[src/rtl/ram_port_initiator_pkg.sv]
// rtl/ram_port_initiator_pkg.sv - shared parameters and helpers for the RAM port initiator
package ram_port_initiator_pkg;

   localparam int DEF_DATA_WIDTH = 32;
   localparam int DEF_ADDR_WIDTH = 10;
   localparam int DEF_RSP_DEPTH  = 4;

   // Smallest n with 2**n >= value; constant-foldable for pointer widths.
   function automatic int clog2(input int value);
      int result;
      result = 0;
      for (int i = 0; i < 31; i++) begin
         if ((1 << i) < value) begin
            result = i + 1;
         end
      end
      return result;
   endfunction

endpackage

[src/rtl/ram_port_initiator_fifo.sv]
// rtl/ram_port_initiator_fifo.sv - circular response buffer with pointer/count control
module ram_port_initiator_fifo
   import ram_port_initiator_pkg::*;
#(
   parameter int DATA_WIDTH = DEF_DATA_WIDTH,
   parameter int DEPTH      = DEF_RSP_DEPTH,
   localparam int PW        = clog2(DEPTH),
   localparam int CW        = clog2(DEPTH) + 1
)
(
   input  logic                  clk,
   input  logic                  rst,
   input  logic                  i_push,
   input  logic [DATA_WIDTH-1:0] i_wdata,
   input  logic                  i_pop,
   output logic [DATA_WIDTH-1:0] o_rdata,
   output logic                  o_empty,
   output logic [CW-1:0]         o_count
);

   logic [PW-1:0]         r_wr_ptr;
   logic [PW-1:0]         r_rd_ptr;
   logic [CW-1:0]         r_count;
   logic [DATA_WIDTH-1:0] r_mem [DEPTH];

   logic w_full;
   logic w_do_pop;

   assign w_full   = (r_count == CW'(DEPTH));
   assign o_empty  = (r_count == '0);
   assign o_count  = r_count;
   assign o_rdata  = r_mem[r_rd_ptr];
   assign w_do_pop = i_pop && !o_empty;

   always_ff @(posedge clk or posedge rst) begin
      if (rst) begin
         r_wr_ptr <= '0;
         r_rd_ptr <= '0;
         r_count  <= '0;
         for (int i = 0; i < DEPTH; i++) begin
            r_mem[i] <= '0;
         end
      end else begin
         if (i_push) begin
            r_mem[r_wr_ptr] <= i_wdata;
            r_wr_ptr        <= r_wr_ptr + PW'(1);
         end
         if (w_do_pop) begin
            r_rd_ptr <= r_rd_ptr + PW'(1);
         end
         if (i_push && !w_do_pop) begin
            r_count <= r_count + CW'(1);
         end else if (!i_push && w_do_pop) begin
            r_count <= r_count - CW'(1);
         end
      end
   end

   // The upstream credit check guarantees a free slot for every push.
   a_no_push_when_full: assert property (@(posedge clk) disable iff (rst) !(i_push && w_full));

endmodule

[src/rtl/ram_port_initiator.sv]
// rtl/ram_port_initiator.sv - turns a request stream into RAM port cycles, buffers read data
module ram_port_initiator
   import ram_port_initiator_pkg::*;
#(
   parameter int DATA_WIDTH = DEF_DATA_WIDTH,
   parameter int ADDR_WIDTH = DEF_ADDR_WIDTH,
   parameter int RSP_DEPTH  = DEF_RSP_DEPTH
)
(
   input  logic                  clk,
   input  logic                  rst,
   input  logic                  req_valid,
   output logic                  req_ready,
   input  logic                  req_we,
   input  logic [ADDR_WIDTH-1:0] req_addr,
   input  logic [DATA_WIDTH-1:0] req_wdata,
   output logic                  rsp_valid,
   input  logic                  rsp_ready,
   output logic [DATA_WIDTH-1:0] rsp_rdata,
   output logic                  ram_en,
   output logic                  ram_we,
   output logic [ADDR_WIDTH-1:0] ram_addr,
   output logic [DATA_WIDTH-1:0] ram_din,
   input  logic [DATA_WIDTH-1:0] ram_dout
);

   localparam int CW = clog2(RSP_DEPTH) + 1;

   logic          r_rd_pend;
   logic          w_accept;
   logic          w_rd_issue;
   logic          w_pop;
   logic          w_empty;
   logic [CW-1:0] w_count;
   logic [CW:0]   w_credit_used;

   // Credit counts the read in flight plus buffered entries, from registered state only,
   // so req_ready never depends combinationally on rsp_ready or req_valid.
   assign w_credit_used = {1'b0, w_count} + (CW+1)'(r_rd_pend);
   assign req_ready     = (w_credit_used < (CW+1)'(RSP_DEPTH));

   assign w_accept   = req_valid && req_ready;
   assign w_rd_issue = w_accept && !req_we;
   assign ram_en     = w_accept;
   assign ram_we     = req_we;
   assign ram_addr   = req_addr;
   assign ram_din    = req_wdata;

   assign rsp_valid = !w_empty;
   assign w_pop     = rsp_valid && rsp_ready;

   always_ff @(posedge clk or posedge rst) begin
      if (rst) begin
         r_rd_pend <= 1'b0;
      end else begin
         r_rd_pend <= w_rd_issue;
      end
   end

   // ram_dout is captured only in the cycle right after a read issue.
   ram_port_initiator_fifo #(
      .DATA_WIDTH (DATA_WIDTH),
      .DEPTH      (RSP_DEPTH)
   ) u_rsp_fifo (
      .clk     (clk),
      .rst     (rst),
      .i_push  (r_rd_pend),
      .i_wdata (ram_dout),
      .i_pop   (w_pop),
      .o_rdata (rsp_rdata),
      .o_empty (w_empty),
      .o_count (w_count)
   );

endmodule

[config.mk]
export PLATFORM = asap7
export DESIGN_NAME = ram_port_initiator
export DESIGN_NICKNAME = d
export VERILOG_FILES = /design/src/rtl/ram_port_initiator_pkg.sv /design/src/rtl/ram_port_initiator_fifo.sv /design/src/rtl/ram_port_initiator.sv
export SDC_FILE = /design/constraint.sdc
export NUM_CORES = 1
export LEC_CHECK = 0
export ABC_AREA = 1
export BUFFER_PORTS_ARGS = -buffer_cell BUFx2_ASAP7_75t_R
export CORE_MARGIN = 3
export CORE_UTILIZATION = 51
export CORNER = TC
export CTS_CLUSTER_DIAMETER = 8
export DETAILED_ROUTE_END_ITERATION = 8
export GPL_ROUTABILITY_DRIVEN = 0
export PLACE_DENSITY = 0.79
export SLEW_MARGIN = 10
export SYNTH_ARGS = -nofsm -noshare
export SYNTH_HDL_FRONTEND = slang
export SYNTH_SLANG_ARGS = --single-unit
[constraint.sdc]
# times in ps, capacitances in fF
create_clock -name clk -period 400 [get_ports clk]
set_input_delay 40 -clock clk [delete_from_list [all_inputs] [get_ports clk]]
set_output_delay 40 -clock clk [all_outputs]
set_load 0.5 [all_outputs]
==> Word-level counts from Yosys, hierarchy flattened <==
Index checks and enable logic that the tools add are counted.
{ "classes": {"n_reduce_logical": 13, "bitwise_logic": 2, "order_cmp": 4, "muxes": 8, "n_addsub": 5} }
{ "op_table": {"columns": ["operator", "n"], "rows": [
  ["$bwmux 128", 1],
  ["$mux 32", 3],
  ["$bmux 32 s2", 1],
  ["$demux 32 s2", 1],
  ["$logic_and 1x1->1", 7],
  ["$ge 3x3->1 const B", 2],
  ["$mux 3", 2],
  ["$not 2->3", 2],
  ["$add 2x1->2 const B", 2],
  ["$add 3x1->4", 1],
  ["$logic_not 1->1", 4],
  ["$lt 4x3->1 const B", 1],
  ["$add 3x1->3 const B", 1],
  ["$logic_not 3->1", 1],
  ["$lt 3x1->1 const B", 1],
  ["$sub 3x1->3 const B", 1],
  ["$reduce_bool 2->1", 1]
]} }
{ "totals": {"register_bits": 136, "input_bits": 79, "out_inout_bits": 78, "elab_cells": 40} }

==> Depth between registers and ports, before layout <==
Gate-level depths: netlist of the first run.
{ "logic_depth": {"ltp_word": 7, "depth_mapped": 6, "ltp_nobuf": 6} }

==> Cells and area by module <==
Synthesis of the first run repeated with hierarchy kept, for this count alone.
{ "unflattened": {"cells_unflattened": 698, "hier_area_um2": 103.591} }
{ "modules_own_cells": {"columns": ["module", "area_per_inst_um2", "cells_per_inst", "seq_area_each_um2", "instances"], "rows": [
  ["ram_port_initiator_fifo", 99.086, 641, 51.176, 1],
  ["ram_port_initiator", 4.505, 57, 0.379, 1]
]} }

==> Worst setup path before layout of the first run <==
No wires, ideal clock.
{ "synth_path": {"path_kind": "reg2reg", "start": "reg r_rd_pend", "end": "reg u_rsp_fifo.r_mem[10] (netlist bit)", "path_stages_with_launch": 6, "arrival_time_ps": 215.8, "setup_time_ps": 18.8, "path_buffers": 2, "synth_period_minus_slack_ps": 234.6, "path_slack_ps": 165.4, "required_time_ps": 381.2, "cell_sequence": "DFFASRHQNx1 -> OR3x1 -> BUFx3 -> BUFx4f -> NAND2x1 -> OA21x2"} }
{ "synth_lines": {"columns": ["element", "line_no", "source"], "rows": [
  ["start, declared", "ram_port_initiator.sv:29", "logic r_rd_pend;"],
  ["start signal, assigned", "ram_port_initiator.sv:56", "r_rd_pend <= w_rd_issue;"],
  ["end signal, assigned by index", "ram_port_initiator_fifo.sv:45", "r_mem[r_wr_ptr] <= i_wdata;"],
  ["end, declared", "ram_port_initiator_fifo.sv:24", "logic [DATA_WIDTH-1:0] r_mem [DEPTH];"]
]} }

==> Worst setup path in the final report of the first run <==
{ "layout_path": {"start": "reg u_rsp_fifo.r_rd_ptr[1]", "end": "out rsp_rdata[25]"} }
{ "layout_via": {"elab_chain_cells": 4} }
{ "layout_lines": {"columns": ["element", "line_no", "source"], "rows": [
  ["start, declared", "ram_port_initiator_fifo.sv:22", "logic [PW-1:0] r_rd_ptr;"],
  ["start signal, assigned", "ram_port_initiator_fifo.sv:49", "r_rd_ptr <= r_rd_ptr + PW'(1);"],
  ["$not 2->3 (implied by the code)", "ram_port_initiator_fifo.sv:32", "assign o_rdata = r_mem[r_rd_ptr];"],
  ["$bmux 32 s2", "ram_port_initiator_fifo.sv:32", null],
  ["$mux 32 (implied by the code) (2 in series)", "ram_port_initiator_fifo.sv:32", null],
  ["end, declared", "ram_port_initiator.sv:19", "output logic [DATA_WIDTH-1:0] rsp_rdata,"]
]} }
No other way between the ends. The select of a mux whose other input is x is not followed.

==> metrics.cfg, run 1 <==
[outcome]
status = finished, final reports clean

[sta]
finalCritPeriodShare_pct = 95.1
min_period_ps = 381
fin_tns_setup_ps = 0
final_max_slew_viol_count = 0
tightest_slew_ps = 202
fin_skew_ps = 6.70
final-hold-violation-count = 0
setup_viol = 0
relSlewSlack_pct = 36.9
clock.fmax_mhz = 2630
rsz0062_at_grt = false

[synthesis]
synth_area_leaders = DFFASRHQNx1, AO21x1, NOR2x1, NAND2x1, BUFx2
yosysSeqAreaShare_pct = 50.4
syn_area_per_cell_um2 = 0.148
synth_top_area_share_pct = 50.4
synth_cell_types = 25
synthCells = 693
ys_warn_count = 1
yosysMostFrequentCell = AO21x1
synth_common_cells = AO21x1, DFFASRHQNx1, NOR2x1
async_reset_ff_share_pct = 100
netlist_area_um2 = 102
synth-seq-cells = 136
synth_flop_cell = DFFASRHQNx1
yosys.area.top_type = DFFASRHQNx1

[clock_network]
clock-sinks = 136
cts_resized = 0
cts_buffer_depth = 2
insertion_delay_ps = 85
cts.htree.levels = 4
tritoncts = done
path_clk_slew_ps = 14
cts-root-buf = BUFx4
cts_buffers = 17

[route]
via_per_inst = 6.66
wire_per_inst_um = 2.03
num_vias = 6914
antenna_left = 0
drt-initial-drc-count = 175
firstDrtPassIters = 4
drc = 0
routed_wl_um = 2100

[floorplanning]
initial_core_util_pct = 52.7
dieArea_um2 = 407
num_rows = 51
chipWidth_um = 20.2
boundaryPins = 157
die_y_um = 20.2
core_um2 = 194

[setup_path]
worstSetupPathType = flip-flop to output pin
worstRegToRegCells = 4
r2r_slack_ps = 89
timing.rr.start = r_rd_pend$_DFF_PP0_
cp-start-kind = flip-flop
cp_max_fo = 64
worst_ep_arrival_time_ps = 341
end_kind = output pin
worstPathRequired_ps = 360
reg2reg_to = u_rsp_fifo.r_mem[58]$_DFFE_PP0P_

[power_and_ir_drop]
total_power_w = 0.00224
power.leakage_nw = 75.6
ir_drop_mv = 4.68
power_density_mw_per_mm2 = 18500

[place]
numPortBuffers = 72
detailed_place_hpwl_um = 1280
placedCellCount = 919
place_area_um2 = 109

[worst_hold_path]
holdPathStages = 4
min_to = u_rsp_fifo.o_count[2]$_DFFE_PP0P_
min_from = rsp_ready
hold_path.class = primary input to flip-flop

[final_layout]
fin_nets = 1005
drive_gt1_share_pct = 29.0
final_util_pct = 62.1
fin_cells = 1038
antenna_cells = 0
fillers = 1017
post-route-cell-area_um2 = 121
syn2layout_area_growth_pct = 17.8

[job]
drv_cap = 0

[global_routing]
overflow = 0
grt_pass1_vias = 6343
grt_pass1_wl_um = 3330
grt_max_degree = 73
grt_usage_pct = 6.26

sequential cells by signal, summed over array words and instances (netlist names):
register / count
u_rsp_fifo.r_mem: 128
r_rd_pend: 1
u_rsp_fifo.r_rd_ptr: 2
u_rsp_fifo.o_count: 3
u_rsp_fifo.r_wr_ptr: 2
worst max path at each step:
stage | startpoint | to | depth (start not counted)
after detailed placement | u_rsp_fifo.r_rd_ptr[1]$_DFFE_PP0P_ | rsp_rdata[5] | 5
after floorplan | r_rd_pend$_DFF_PP0_ | u_rsp_fifo.r_mem[10]$_DFFE_PP0P_ | 5
after global routing | u_rsp_fifo.r_rd_ptr[1]$_DFFE_PP0P_ | rsp_rdata[6] | 5
final | u_rsp_fifo.r_rd_ptr[1]$_DFFE_PP0P_ | rsp_rdata[25] | 5
after CTS | u_rsp_fifo.r_rd_ptr[1]$_DFFE_PP0P_ | rsp_rdata[5] | 5
after global placement | u_rsp_fifo.r_rd_ptr[1]$_DFFE_PP0P_ | rsp_rdata[5] | 5
critical path: stages, from the launching register on:
cell and delay, ps:
DFFASRHQNx1 65, BUFx3 69, AO21x1 46, AO21x1 25, NAND2x1 13, BUFx2 18
cells in the final DEF, fill, tap and decap left out, drive strengths merged:
cell type	Yosys	final
NAND3	2	2
NAND2	70	70
INV	13	13
BUF	92	200
XOR2	3	3
OR5	1	1
OA21	32	32
AOI21	4	4
AO21	224	224
AND3	5	5
OR3	2	2
NOR2	102	102
NOR3	1	1
AND2	2	2
DFFASRHQN	136	136
OAI21	3	3
TIEHI	1	136
timing repair:
item,in CTS,in global routing
setup endpoints to repair,0,0
setup buffers,0,0
endpoints found under the hold margin,167,6
hold buffers,87,3
through the flow:
step	hold slack, ps	setup slack, ps
3_5_place_dp	62.5	114
4_1_cts	0.520	22.0
2_1_floorplan	42.3	165
3_3_place_gp	62.2	114
5_1_grt	0.823	3.43
6_report	4.61	19.4
cells by family (layout without fill, tap and decap cells):
kind of cell    Yosys count  count (layout)  synth area share, %
simple gates            185             185                 16.3
compound gates          263             263                 23.5
flops                   136             136                 50.4
other cells               1             136               0.0427
buf+inv                 105             213                 9.31
xor+xnor                  3               3                0.470
report_power, final:
group	internal, W	switching, W	leakage (nW)
logic	0.000556	0.000458	44.7
clock network	0.000263	0.000146	7.59
registers	0.000668	0.000145	23.3
total	0.00149	0.000749	75.6
area by class of cell:
cell class	instances	area, um2	share of cell area (%)
clock buffers	29	5.25	4.35
inverters	13	0.714	0.593
multi-input cells	451	41.2	34.2
flip-flops and latches	136	51.6	42.8
well taps	102	2.97	2.47
tie cells	136	5.95	4.93
repair buffers	171	12.9	10.7
layer usage:
metal / global-route usage (%) / routed length (um)
M7: 0 / 0
M6: 0.133 / 3
M5: 2.31 / 96
M4: 2.85 / 266
M3: 11.8 / 993
M2: 13.7 / 745
Note: power is estimated with default switching activity, not from simulation.
==> inputs of run 2 (changes only) <==
Settings changed: HOLD_SLACK_MARGIN set to 8.0.
Clock period 400 ps to 350 ps, I/O delays scaled along.
==> metrics.cfg, run 2 (synthesis gave the netlist of run 1 again) <==
[power_and_ir_drop]
power.leakage_nw = 77.8  ; +2.8%
total_power_w = 0.00257  ; +15%
ir_drop_mv = 6.47  ; +38%
power_density_mw_per_mm2 = 21100  ; +14%

[job]
drv_cap = 0  ; unchanged

[sta]
relSlewSlack_pct = 40.2  ; +3.3 points
finalCritPeriodShare_pct = 96.5
fin_tns_setup_ps = 0  ; unchanged
tightest_slew_ps = 191  ; -10.4 ps
hold_slack_ps = 11.8  ; +7.23 ps
fin_skew_ps = 4.84  ; -1.86 ps
clock.fmax_mhz = 2960
min_period_ps = 338
final-hold-violation-count = 0  ; unchanged
setup_viol = 0  ; unchanged
final_max_slew_viol_count = 0  ; unchanged

[floorplanning]
die_y_um = 20.2  ; unchanged
boundaryPins = 157  ; unchanged
num_rows = 51  ; unchanged
chipWidth_um = 20.2  ; unchanged
initial_core_util_pct = 52.7  ; unchanged
dieArea_um2 = 407  ; unchanged
core_um2 = 194  ; unchanged

[clock_network]
insertion_delay_ps = 83  ; -2 ps
tritoncts = done
cts.htree.levels = 4  ; unchanged
path_clk_slew_ps = 16  ; +2 ps
cts_buffers = 17  ; unchanged
cts_buffer_depth = 2  ; unchanged
clock-sinks = 136  ; unchanged
cts-root-buf = BUFx4

[worst_hold_path]
hold_path.class = primary input to flip-flop
min_from = ram_dout[21]

[final_layout]
layout_commonest_cell = AO21x1
most-common-layout-cells = AO21x1, BUFx2, DFFASRHQNx1, TIEHIx1, NOR2x1
register_area_um2 = 51.6  ; unchanged
syn2layout_area_growth_pct = 19.1
largest_register_ffs = 128  ; unchanged
antenna_cells = 0  ; unchanged
fin_nets = 1019  ; +1.4%
multi_input_area_um2 = 41.2  ; unchanged
fillers = 1002  ; -1.5%
drive_gt1_share_pct = 30.2  ; +1.3 points
largest_register = u_rsp_fifo.r_mem

[route]
routed_wl_um = 2090  ; -0.57%
antenna_left = 0  ; unchanged
wire_per_inst_um = 1.98  ; -2.2%
via_per_inst = 6.61  ; -0.74%
num_vias = 6975  ; +0.88%
drc = 0  ; unchanged
drt-initial-drc-count = 156  ; -11%
firstDrtPassIters = 4  ; unchanged

[setup_path]
worstPathRequired_ps = 315  ; -45 ps
worstSetupPathType = flip-flop to output pin
startpoint = u_rsp_fifo.r_rd_ptr[1]$_DFFE_PP0P_
crit_slowest_cell = DFFASRHQNx1
cpPeakStageDelay_ps = 67  ; about the same
cp-start-kind = flip-flop
cpMostUsedCell = AO21x1
timing.rr.start = r_rd_pend$_DFF_PP0_
end_kind = output pin
path_cells = BUFx3, INVx4, BUFx6f, AO21x1, AO21x1, NAND2x1, BUFx2
worst_ep_arrival_time_ps = 303  ; -38 ps
cp_max_fo = 22  ; -66%

[global_routing]
grt_pass1_vias = 6383  ; +0.63%
grt_usage_pct = 6.20  ; -0.055 points
grt_pass1_wl_um = 3320  ; -0.27%
overflow = 0  ; unchanged
grt_max_degree = 65  ; -11%

[place]
numPortBuffers = 72  ; unchanged
detailed_place_hpwl_um = 1350  ; +5.6%

[outcome]
status = finished, final reports clean

[run 2: power breakdown]
group          total [W]  internal [W]  switching [W]
registers       0.000930      0.000763       0.000167
logic            0.00119      0.000660       0.000531
clock network   0.000449      0.000261       0.000187
total            0.00257       0.00168       0.000885
[run 2: worst paths after layout]
kind | slack, ps | endpoint | cells past startpoint
min in group asynchronous | 18 | u_rsp_fifo.r_mem[21]$_DFFE_PP0P_ | 5
min | 12 | u_rsp_fifo.r_mem[85]$_DFFE_PP0P_ | 4
max reg2reg | 57 | u_rsp_fifo.r_mem[74]$_DFFE_PP0P_ | 6
max in group asynchronous | 201 | u_rsp_fifo.r_mem[50]$_DFFE_PP0P_ | 6
max | 12 | rsp_rdata[11] | 7
min reg2reg | 70 | u_rsp_fifo.r_mem[8]$_DFFE_PP0P_ | 2
[run 2: layout make-up]
class                      count  area share, %
clock buffer                  23           3.53
clock inverter                 9          0.622
inverter                      13          0.610
multi-input combinational    451           33.8
sequential                   136           42.3
tap                          102           2.44
tie                          136           4.88
timing repair buffer         184           11.8
timing repair inverter         1         0.0478
[run 2: per-stage QoR]
stage / std cells / setup WS, ps / util, % / cell area [um2]
4_1_cts: 1033 / 1.46 / 61.9 / 120
2_1_floorplan: 828 / 115 / - / 108
3_3_place_gp: 926 / 74.4 / 56.4 / 110
5_1_grt: 1055 / -0.660 / 62.8 / 122
6_report: 1055 / 12.2 / 62.8 / 122
3_5_place_dp: 926 / 72.6 / 56.4 / 110
[run 2: critical path: cells and delay by family, from the launching register on]
family	cells	cell delay (ps)
buf+inv	4	84
flops	1	67
simple gates	1	11
compound gates	2	51
[run 2: what timing repair did]
| action | 4_1_cts | 5_1_grt |
|---|---|---|
| setup buffers | 0 | 5 |
| resized for setup | 6 | 3 |
| hold endpoints to repair | 190 | 31 |
| pin swaps | 0 | 4 |
| endpoints found under the setup margin | 32 | 32 |
| gates cloned | 0 | 1 |
| hold buffers | 75 | 16 |
[run 2: per-layer routing]
metal	GRT usage, %	vias to the layer above	routed length (um)
M5	2.18	16	91
M6	0.133	0	3
M3	11.7	453	991
M2	13.9	3766	736
M4	2.61	122	270
M7	0	-	0
M1	-	2618	-
==> inputs of run 3 (changes only) <==
Settings changed: CORE_UTILIZATION 51 to 40, PLACE_DENSITY 0.79 to unset.
==> metrics.cfg, run 3 (synthesis gave the netlist of run 1 again) <==
[place]
place_area_um2 = 110  ; +0.37%
numPortBuffers = 72  ; unchanged
placedCellCount = 940  ; +1.5%
detailed_place_hpwl_um = 1380  ; +2.1%

[sta]
clock.fmax_mhz = 2960  ; -0.14%
fin_skew_ps = 6.30  ; +1.46 ps
setup_viol = 0  ; unchanged
finalCritPeriodShare_pct = 96.6  ; +0.13 points
tightest_slew_ps = 151  ; -40.0 ps
final-hold-violation-count = 0  ; unchanged
min_period_ps = 338  ; +0.460 ps
rsz0062_at_grt = false
final_max_slew_viol_count = 0  ; unchanged
fin_tns_setup_ps = 0  ; unchanged
relSlewSlack_pct = 52.7  ; +12 points

[route]
antenna_left = 0  ; unchanged
routed_wl_um = 2120  ; +1.1%
drt-initial-drc-count = 178  ; +14%
num_vias = 6813  ; -2.3%
wire_per_inst_um = 1.98  ; about the same
drc = 0  ; unchanged
via_per_inst = 6.39  ; -3.4%
firstDrtPassIters = 4  ; unchanged

[floorplanning]
die_y_um = 22.0  ; +9.1%
boundaryPins = 157  ; unchanged
initial_core_util_pct = 41.0  ; -12 points
chipWidth_um = 22.0  ; +9.1%
num_rows = 58  ; +14%
dieArea_um2 = 484  ; +19%
core_um2 = 249  ; +29%

[final_layout]
final_util_pct = 49.1  ; -14 points
most-common-layout-cells = AO21x1, BUFx2, DFFASRHQNx1, TIEHIx1, NOR2x1
syn2layout_area_growth_pct = 19.7
largest_register = u_rsp_fifo.r_mem
layout_commonest_cell = AO21x1
fillers = 1324  ; +32%
drive_gt1_share_pct = 30.2  ; -0.042 points
fin_nets = 1017  ; -0.20%
antenna_cells = 0  ; unchanged
fin_cells = 1067  ; +1.1%
register_area_um2 = 51.6  ; unchanged
multi_input_area_um2 = 41.2  ; unchanged
largest_register_ffs = 128  ; unchanged
post-route-cell-area_um2 = 123  ; +0.49%

[power_and_ir_drop]
power_density_mw_per_mm2 = 21000  ; -0.13%
power.leakage_nw = 78.3  ; +0.69%
ir_drop_mv = 7.03  ; +8.6%

[global_routing]
overflow = 0  ; unchanged
grt_usage_pct = 5.24  ; -0.97 points
grt_max_degree = 65  ; unchanged
grt_pass1_vias = 6070  ; -4.9%
grt_pass1_wl_um = 3260  ; -1.7%

[worst_hold_path]
min_to = u_rsp_fifo.r_mem[88]$_DFFE_PP0P_
holdPathStages = 4  ; unchanged
min_from = ram_dout[24]
hold_path.class = primary input to flip-flop

[clock_network]
clock-sinks = 136  ; unchanged
cts-root-buf = BUFx4
cts_buffers = 17  ; unchanged
insertion_delay_ps = 85  ; +2 ps
tritoncts = done
path_clk_slew_ps = 15  ; about the same
cts.htree.levels = 4  ; unchanged
cts_setup_buffers = 0  ; unchanged
cts_buffer_depth = 2  ; unchanged

[setup_path]
end_kind = output pin
cp-start-kind = flip-flop
worstSetupPathType = flip-flop to output pin
r2r_slack_ps = 61  ; +5 ps
worstRegToRegCells = 6  ; unchanged
worstPathRequired_ps = 315  ; about the same
timing.rr.start = r_rd_pend$_DFF_PP0_
worst_ep_arrival_time_ps = 303  ; about the same
reg2reg_to = u_rsp_fifo.r_mem[70]$_DFFE_PP0P_
cp_max_fo = 42  ; +91%

[outcome]
status = finished, final reports clean

[job]
drv_cap = 0  ; unchanged

[run 3: cell count changes in the layout (fill, tap and decap cells not counted), sizes merged]
cell / before / now
INV: 23 / 21
[run 3: worst max-delay path by stage]
stage | end | depth (start not counted) | from | slack [ps]
2_1_floorplan | u_rsp_fifo.r_mem[10]$_DFFE_PP0P_ | 5 | r_rd_pend$_DFF_PP0_ | 115
3_3_place_gp | u_rsp_fifo.r_mem[11]$_DFFE_PP0P_ | 4 | r_rd_pend$_DFF_PP0_ | 85
3_5_place_dp | u_rsp_fifo.r_mem[23]$_DFFE_PP0P_ | 4 | r_rd_pend$_DFF_PP0_ | 82
4_1_cts | rsp_rdata[2] | 5 | u_rsp_fifo.r_rd_ptr[1]$_DFFE_PP0P_ | 5
5_1_grt | rsp_rdata[1] | 5 | u_rsp_fifo.r_rd_ptr[0]$_DFFE_PP0P_ | 0.8
6_report | rsp_rdata[28] | 6 | u_rsp_fifo.r_rd_ptr[1]$_DFFE_PP0P_ | 12
[run 3: layout make-up]
cell class              instances  area share (%)
flip-flops and latches        136            42.1
well taps                     116            2.76
clock inverters                 8           0.536
clock buffers                  24            3.87
tie cells                     136            4.86
multi-input cells             451            33.7
repair buffers                183            11.6
inverters                      13           0.607
[run 3: what timing repair did]
item | CTS | global route
endpoints found under the hold margin | 184 | 30
endpoints found under the setup margin | 17 | 31
gates resized for setup | 3 | 9
pin swaps | 0 | 1
hold buffers | 81 | 14
[run 3: layer usage]
| metal | routed length [um] | GRT usage (%) |
|---|---|---|
| M5 | 103 | 2.01 |
| M6 | 13 | 0.348 |
| M2 | 851 | 12.0 |
| M4 | 204 | 2.29 |
| M7 | 0 | 0 |
| M3 | 944 | 9.35 |
[run 3: metrics by stage]
step / total power (W) / worst slack [ps] / hold slack, ps
global route: 0.00269 / 0.781 / 8.07
floorplan: 0.00190 / 115 / 37.3
detailed placement: 0.00210 / 82.4 / 60.0
finish: 0.00258 / 11.8 / 10.6
CTS: 0.00260 / 4.76 / 8.00
global placement: 0.00210 / 84.5 / 59.7
[run 3: report_power, final]
part / leakage (nW) / switching [W] / total [W] / internal [W]
sequential: 23.3 / 0.000164 / 0.000927 / 0.000763
combinational: 47.2 / 0.000524 / 0.00118 / 0.000654
clock: 7.78 / 0.000186 / 0.000473 / 0.000288
total: 78.3 / 0.000874 / 0.00258 / 0.00170
[run 3: critical path, cell delays in order (launching register included)]
cell         delay [ps]
DFFASRHQNx1          66
INVx2                13
BUFx6f               28
AO21x1               37
AO21x1               24
NAND2x1              11
BUFx2                19
